**src/rtl/decode_ctrl_pipe.sv**
```systemverilog
// decode_ctrl_pipe
//   Registered control decoder sitting between fetch and execute. Decodes a
//   32-bit instruction into the datapath control bundle and holds it in one
//   pipeline register with valid/ready handshaking. MUL is held back for
//   MUL_CYCLES cycles before it is presented downstream. Unknown opcodes are
//   flagged (illegal) and remembered (illegal_seen) until reset.
//
// Parameters
//   PC_W        width of the PC tag travelling with the instruction
//   MUL_CYCLES  MUL issue latency in cycles, 1..16
//
// Ports
//   clk, rst           clock, synchronous active-high reset
//   flush              drop the held entry, accept nothing this cycle
//   in_valid/in_ready  upstream handshake; instr + in_pc are the payload
//   out_valid/out_ready downstream handshake; out_pc + control bits payload
//   MemToReg .. RegWrite, ALUControl  decoded control bundle
//   illegal            held opcode matched no decode entry
//   illegal_seen       sticky: an illegal instruction was accepted since rst
module decode_ctrl_pipe #(
   parameter int PC_W       = 32,
   parameter int MUL_CYCLES = 3
) (
   input  logic            clk,
   input  logic            rst,
   input  logic            flush,
   input  logic            in_valid,
   output logic            in_ready,
   input  logic [31:0]     instr,
   input  logic [PC_W-1:0] in_pc,
   output logic            out_valid,
   input  logic            out_ready,
   output logic [PC_W-1:0] out_pc,
   output logic            MemToReg,
   output logic            MemWrite,
   output logic            branch,
   output logic            beq,
   output logic            bne,
   output logic            bgt,
   output logic            blt,
   output logic            bge,
   output logic            ble,
   output logic            link,
   output logic            ret,
   output logic            StackSrc,
   output logic            ALUSrc,
   output logic            RegDst,
   output logic            RegWrite,
   output logic [2:0]      ALUControl,
   output logic            illegal,
   output logic            illegal_seen
);

   typedef enum logic [1:0] {EMPTY, MULW, FULL} state_t;

   typedef struct packed {
      logic       mem_to_reg;
      logic       mem_write;
      logic       branch;
      logic       beq;
      logic       bne;
      logic       bgt;
      logic       blt;
      logic       bge;
      logic       ble;
      logic       link;
      logic       ret;
      logic       stack_src;
      logic       alu_src;
      logic       reg_dst;
      logic       reg_write;
      logic [2:0] alu_control;
      logic       illegal;
   } ctrl_t;

   state_t      state;
   logic [3:0]  cnt;
   ctrl_t       ctrl_q;
   ctrl_t       dec;
   logic        is_mul;
   logic        accept;

   logic [11:0] opcode;
   logic [7:0]  sh;

   assign opcode = instr[31:20];
   assign sh     = instr[11:4];

   // Instruction bits that carry register numbers/immediates only.
   logic unused_bits;
   assign unused_bits = ^{instr[19:12], instr[3:0]};

   // ---------------------------------------------------------------------
   // Decode table. Exact 12-bit opcodes win; everything else falls through
   // to the branch family keyed on opcode[11:4].
   // ---------------------------------------------------------------------
   always_comb begin
      // NOTE: every output of this block gets a default first so no path
      // leaves it unassigned, which would infer a latch.
      dec    = '0;
      is_mul = 1'b0;
      case (opcode)
         12'he1a: begin
            dec.reg_write = 1'b1;
            if (sh != 8'd0) begin
               dec.alu_control = 3'b100;
               dec.alu_src     = 1'b1;
               dec.reg_dst     = (sh[3:0] != 4'd1);
            end
         end
         12'he3a: begin dec.reg_dst = 1'b1; dec.reg_write = 1'b1; end
         12'he08, 12'he28: begin
            dec.alu_src     = 1'b1;
            dec.reg_dst     = opcode[5];
            dec.alu_control = 3'b010;
            dec.reg_write   = 1'b1;
         end
         12'he04, 12'he24: begin
            dec.alu_src     = 1'b1;
            dec.reg_dst     = opcode[5];
            dec.alu_control = 3'b110;
            dec.reg_write   = 1'b1;
         end
         12'he15, 12'he35: begin
            dec.alu_src     = 1'b1;
            dec.reg_dst     = opcode[5];
            dec.alu_control = 3'b110;
         end
         12'he00: begin
            dec.alu_control = 3'b101;
            dec.alu_src     = 1'b1;
            dec.reg_write   = 1'b1;
            is_mul          = 1'b1;
         end
         12'he20: begin
            dec.alu_src   = 1'b1;
            dec.reg_dst   = 1'b1;
            dec.reg_write = 1'b1;
         end
         12'he59, 12'he79: begin
            dec.mem_to_reg  = 1'b1;
            dec.alu_control = 3'b010;
            dec.alu_src     = 1'b1;
            dec.reg_write   = 1'b1;
            dec.reg_dst     = ~opcode[5];
         end
         12'he58: begin
            dec.mem_write   = 1'b1;
            dec.alu_control = 3'b010;
            dec.alu_src     = 1'b1;
            dec.reg_dst     = 1'b1;
         end
         12'he52: begin
            dec.mem_write   = 1'b1;
            dec.stack_src   = 1'b1;
            dec.alu_control = 3'b110;
            dec.alu_src     = 1'b1;
            dec.reg_dst     = 1'b1;
         end
         12'he49: begin
            dec.mem_to_reg  = 1'b1;
            dec.stack_src   = 1'b1;
            dec.alu_control = 3'b010;
            dec.alu_src     = 1'b1;
            dec.reg_dst     = 1'b1;
            dec.reg_write   = 1'b1;
         end
         default: begin
            dec.alu_src     = 1'b1;
            dec.alu_control = opcode[3] ? 3'b110 : 3'b010;
            case (opcode[11:4])
               8'hea: dec.branch = 1'b1;
               8'h0a: dec.beq    = 1'b1;
               8'h1a: dec.bne    = 1'b1;
               8'hca: dec.bgt    = 1'b1;
               8'hba: dec.blt    = 1'b1;
               8'haa: dec.bge    = 1'b1;
               8'hda: dec.ble    = 1'b1;
               8'heb: begin dec.branch = 1'b1; dec.link = 1'b1; end
               8'he1: begin dec.branch = 1'b1; dec.ret  = 1'b1; end
               default: begin
                  dec         = '0;
                  dec.illegal = 1'b1;
               end
            endcase
         end
      endcase
   end

   // ---------------------------------------------------------------------
   // Handshake and pipeline register
   // ---------------------------------------------------------------------
   assign in_ready  = !rst && !flush &&
                      (state == EMPTY || (state == FULL && out_ready));
   assign accept    = in_valid && in_ready;
   assign out_valid = (state == FULL);

   always_ff @(posedge clk) begin
      // NOTE: all state here uses non-blocking assignments so every register
      // samples pre-edge values regardless of statement order.
      if (rst) begin
         state        <= EMPTY;
         cnt          <= 4'd0;
         ctrl_q       <= '0;
         out_pc       <= '0;
         illegal_seen <= 1'b0;
      end else if (flush) begin
         // illegal_seen deliberately survives a flush.
         state  <= EMPTY;
         cnt    <= 4'd0;
         ctrl_q <= '0;
         out_pc <= '0;
      end else if (accept) begin
         // accept is only possible from EMPTY or from FULL being drained,
         // so loading here also covers the back-to-back case.
         ctrl_q <= dec;
         out_pc <= in_pc;
         if (dec.illegal) illegal_seen <= 1'b1;
         if (is_mul && MUL_CYCLES > 1) begin
            state <= MULW;
            cnt   <= 4'(MUL_CYCLES - 1);
         end else begin
            state <= FULL;
         end
      end else begin
         case (state)
            MULW: begin
               if (cnt == 4'd1) begin
                  state <= FULL;
                  cnt   <= 4'd0;
               end else begin
                  cnt <= cnt - 4'd1;
               end
            end
            FULL:    if (out_ready) state <= EMPTY;
            default: ;
         endcase
      end
   end

   assign MemToReg   = ctrl_q.mem_to_reg;
   assign MemWrite   = ctrl_q.mem_write;
   assign branch     = ctrl_q.branch;
   assign beq        = ctrl_q.beq;
   assign bne        = ctrl_q.bne;
   assign bgt        = ctrl_q.bgt;
   assign blt        = ctrl_q.blt;
   assign bge        = ctrl_q.bge;
   assign ble        = ctrl_q.ble;
   assign link       = ctrl_q.link;
   assign ret        = ctrl_q.ret;
   assign StackSrc   = ctrl_q.stack_src;
   assign ALUSrc     = ctrl_q.alu_src;
   assign RegDst     = ctrl_q.reg_dst;
   assign RegWrite   = ctrl_q.reg_write;
   assign ALUControl = ctrl_q.alu_control;
   assign illegal    = ctrl_q.illegal;

endmodule

```
**config.mk**
```make
export PLATFORM = asap7
export DESIGN_NAME = decode_ctrl_pipe
export DESIGN_NICKNAME = d
export VERILOG_FILES = /design/src/rtl/decode_ctrl_pipe.sv
export SDC_FILE = /design/constraint.sdc
export NUM_CORES = 1
export LEC_CHECK = 0
export BUFFER_PORTS_ARGS = -buffer_cell BUFx3_ASAP7_75t_R
export CAP_MARGIN = 15
export CORE_MARGIN = 2
export CORE_UTILIZATION = 55
export CORNER = WC
export CTS_CLUSTER_SIZE = 12
export DETAILED_ROUTE_END_ITERATION = 8
export PLACE_DENSITY = 0.84
export SLEW_MARGIN = 20
export SYNTH_ARGS = -nofsm -noshare
export SYNTH_HDL_FRONTEND = slang
export SYNTH_SLANG_ARGS = --single-unit
```
**constraint.sdc**
```tcl
# times in ps, capacitances in fF
create_clock -name clk -period 840 [get_ports clk]
set_clock_uncertainty 5 [all_clocks]
set_input_delay 42 -clock clk [delete_from_list [all_inputs] [get_ports clk]]
set_output_delay 42 -clock clk [all_outputs]
set_load 10 [all_outputs]
```
==> summary.md <==
| Metric | Value |
|---|---|
| Cells after DPL | 513 |
| WL M4 | approximately 110 um |
| Headroom to the max-slew limit | 0.239 |
| Via count | about 3900 |
| Count of warnings emitted by yosys | 1 |
| Routed WL | 1.18 mm |
| Setup violations, final | 0 |
| Number of detailed-routing iterations run before antenna repair | 4 |
| Core area | 75.6 sq um |
| Max Root-Sink Buffers | 2 |
| Final setup margin | 319 ps |
| Leading cell type by number of instances after synthesis | INVx1 |
| Result of the run | finished, final reports clean |
| Most instantiated flip-flop cell in the synthesis netlist | DFFHQNx1 |
| Vias in the first global route | 3641 |
| Number of nets still failing antenna checks after routing | 0 |
| HPWL Detailed | slightly above 800 um |
| VDD IR max | roughly 0.0012 V |
| Syn nets | 432 |
| DRT M2 WL | 424 um |
| Arrival time at the worst endpoint | between 500 and 600 ps |
| RSZ-0062 raised after global routing | no |
| I/O Buffers | 110 |
| Cell type of the slowest stage on the worst timing path | BUFx2 |
| Worst hold-check slack | 10.2 ps |
| Achievable clock frequency | 1.92 GHz |
| Post-synthesis instance total | 363 |
| Final critical-path share of the clock period | 0.621 |
| Slew @ Worst Pin | 244 ps |
| Fin. Hold Viols | 0 |
| Placer congestion estimate | between 0.5 and 0.6 |
| Count of unique library cells instantiated by Yosys | 29 |
| Asr flop ratio synth | 0 |
| Top-level I/O count | 123 |
| Cells along the critical path | OAI21x1, OR3x1, BUFx2, AND3x1, AO21x1 |
| Final slew viol count | 0 |
| Number of inserted filler cells in the final layout | 359 |
| Share of final-layout standard cells stronger than drive strength 1 | 0.441 |
| Delay of the slowest critical-path stage | roughly 130 ps |
| Final total negative setup slack | 0 ps |
| Top cell type's share of synthesized area | 0.394 |
| CTS clock-pin slew for the worst setup and hold paths | roughly 49 ps |
| Placement Cell Area | 52.5 sq um |
| Initial standard-cell utilization of the core | 0.568 |
| Worst setup EP type | register |
| Total power divided by cell area | 2660 mW/mm^2 |
| Crit path required time | between 900 and 1000 ps |
| Antenna fix cells | 0 |
| Critical path type | register to register |
| Sequential fraction of the synthesis area | 0.394 |
| Cell area after layout | 59.9 sq um |
| Netlist area before placement | between 40 and 50 sq um |
| Area leader, netlist | DFFHQNx1 |
| Area added between synthesis and finish | 39.6% |
| Master cell of the clock root buffer | BUFx2 |
| Category of the worst setup path launch point | register |
| Hold-fix buffers at CTS | 70 |
| FP Rows | 32 |
| Non-filler cells, final | 601 |
| Buffer count from post-CTS setup fixing | 0 |
| CTS resizes | 0 |
| Number of synthesized register bits | 58 |
| Crit path max fanout | 32 |
| CTS HTree Levels | 3 |
| DR DRC count | 0 |
| Routed vias/inst | 6.44 |
| Clock buffers created by TritonCTS | 9 |
| GRT Util Overall | 0.0854 |
| Cell leakage power | 853 nW |
| Sum of M3 wire segment lengths after detailed routing | around 570 um |
| Cell types with the highest counts after synthesis | INVx1 (68), DFFHQNx1 (58), AND3x1 (46) |
| Crit path time final | 521 ps |
| Total die area | 165 sq um |
| Clock latency of the later-clocked register in the worst-skew pair | 92 ps |
| Clock sink total | 58 |
| Final design utilization | 0.793 |
| Post-synthesis average cell area | 0.118 sq um |
| Number of violations reported at the end of detailed-routing iteration 0 | 78 |
| Top cells by area, synth | DFFHQNx1 (39%), AND3x1 (9.4%), AO21x1 (8.8%) |
| First-pass GRT wire length | between 1.5 and 2 mm |
| Total global routing overflow | 0 |
| Largest net degree at the start of global routing | 48 |
| Routed wire per std cell | 1.96 um |
| Height of the die | 12.8 um |
| CTS tree | done |
| Post-layout net count | 601 |
| MaxCap Viol Count | 0 |
| Classification of the worst-slack hold path | primary input to register |
| X dimension of the die | roughly 13 um |
| Power Total | 0.159 mW |
| Post-placement setup slack | roughly 350 ps |
## final cells by class
cell class	instances	area (sq um)	share of cell area
clock buffers	15	2.04	0.0341
clock inverters	1	0.0729	0.00122
inverters	68	2.97	0.0496
multi-input cells	208	20.6	0.344
flip-flops and latches	58	16.9	0.282
well taps	64	1.87	0.0312
repair buffers	187	15.4	0.257
## cell families (layout without fill, tap and decap cells)
kind of cell / count (synthesis) / count (layout) / synth area share
and+or+nand+nor: 126 / 126 / 0.283
xor gates and xnor gates: 4 / 4 / 0.0150
AOI/OAI and AO/OA: 78 / 78 / 0.182
DFF: 58 / 58 / 0.394
buffers and inverters: 97 / 271 / 0.125
## path summary, 6_finish.rpt
path | startpoint | endpoint | slack, ps | cells after the start
setup / recovery | state[1] | out_pc[18] | 319 | 5
hold / removal | instr[25] | RegDst | 10 | 3
setup reg to reg | state[1] | out_pc[18] | 319 | 5
hold reg to reg | ret | ret | 88 | 2
## state kept, by name, indices dropped and copies added, names as in the netlist, 2 cells and up
name,count
out_pc,32
cnt,4
ALUControl,3
state,2
## layout by cell type (no fill, tap or decap), drive strengths merged, types with 3 or more instances in the layout
cell | Yosys | final
OR4 | 14 | 14
AO21 | 43 | 43
BUF | 29 | 202
AND3 | 47 | 47
AOI21 | 5 | 5
OR2 | 4 | 4
OAI21 | 6 | 6
INV | 68 | 69
DFFHQN | 58 | 58
AND2 | 8 | 8
AND5 | 9 | 9
OA211 | 6 | 6
OR3 | 11 | 11
NOR2 | 12 | 12
OA21 | 10 | 10
NOR3 | 3 | 3
NAND2 | 9 | 9
AO32 | 6 | 6
AND4 | 5 | 5
## power by group
| part | leakage [nW] | switching [mW] | total [mW] | internal, mW |
|---|---|---|---|---|
| logic | 663 | 0.0183 | 0.0330 | 0.0140 |
| clock network | 38.3 | 0.0236 | 0.0592 | 0.0355 |
| registers | 151 | 0.000634 | 0.0671 | 0.0663 |
## worst max-delay path, delay by kind of cell (launching register included)
kind | cells | cell delay (ps)
simple gates | 2 | 175
buf+inv | 1 | 130
flops | 1 | 106
compound gates | 2 | 77
## metal layers
metal	share of wire	vias to the layer above	global-route usage
M1	-	1565	-
M2	0.36	1978	0.175
M3	0.48	262	0.176
M4	0.094	63	0.0259
M5	0.062	0	0.0374
M6	0	0	0
M7	0	-	0
Note: power is estimated with default switching activity, not from simulation.
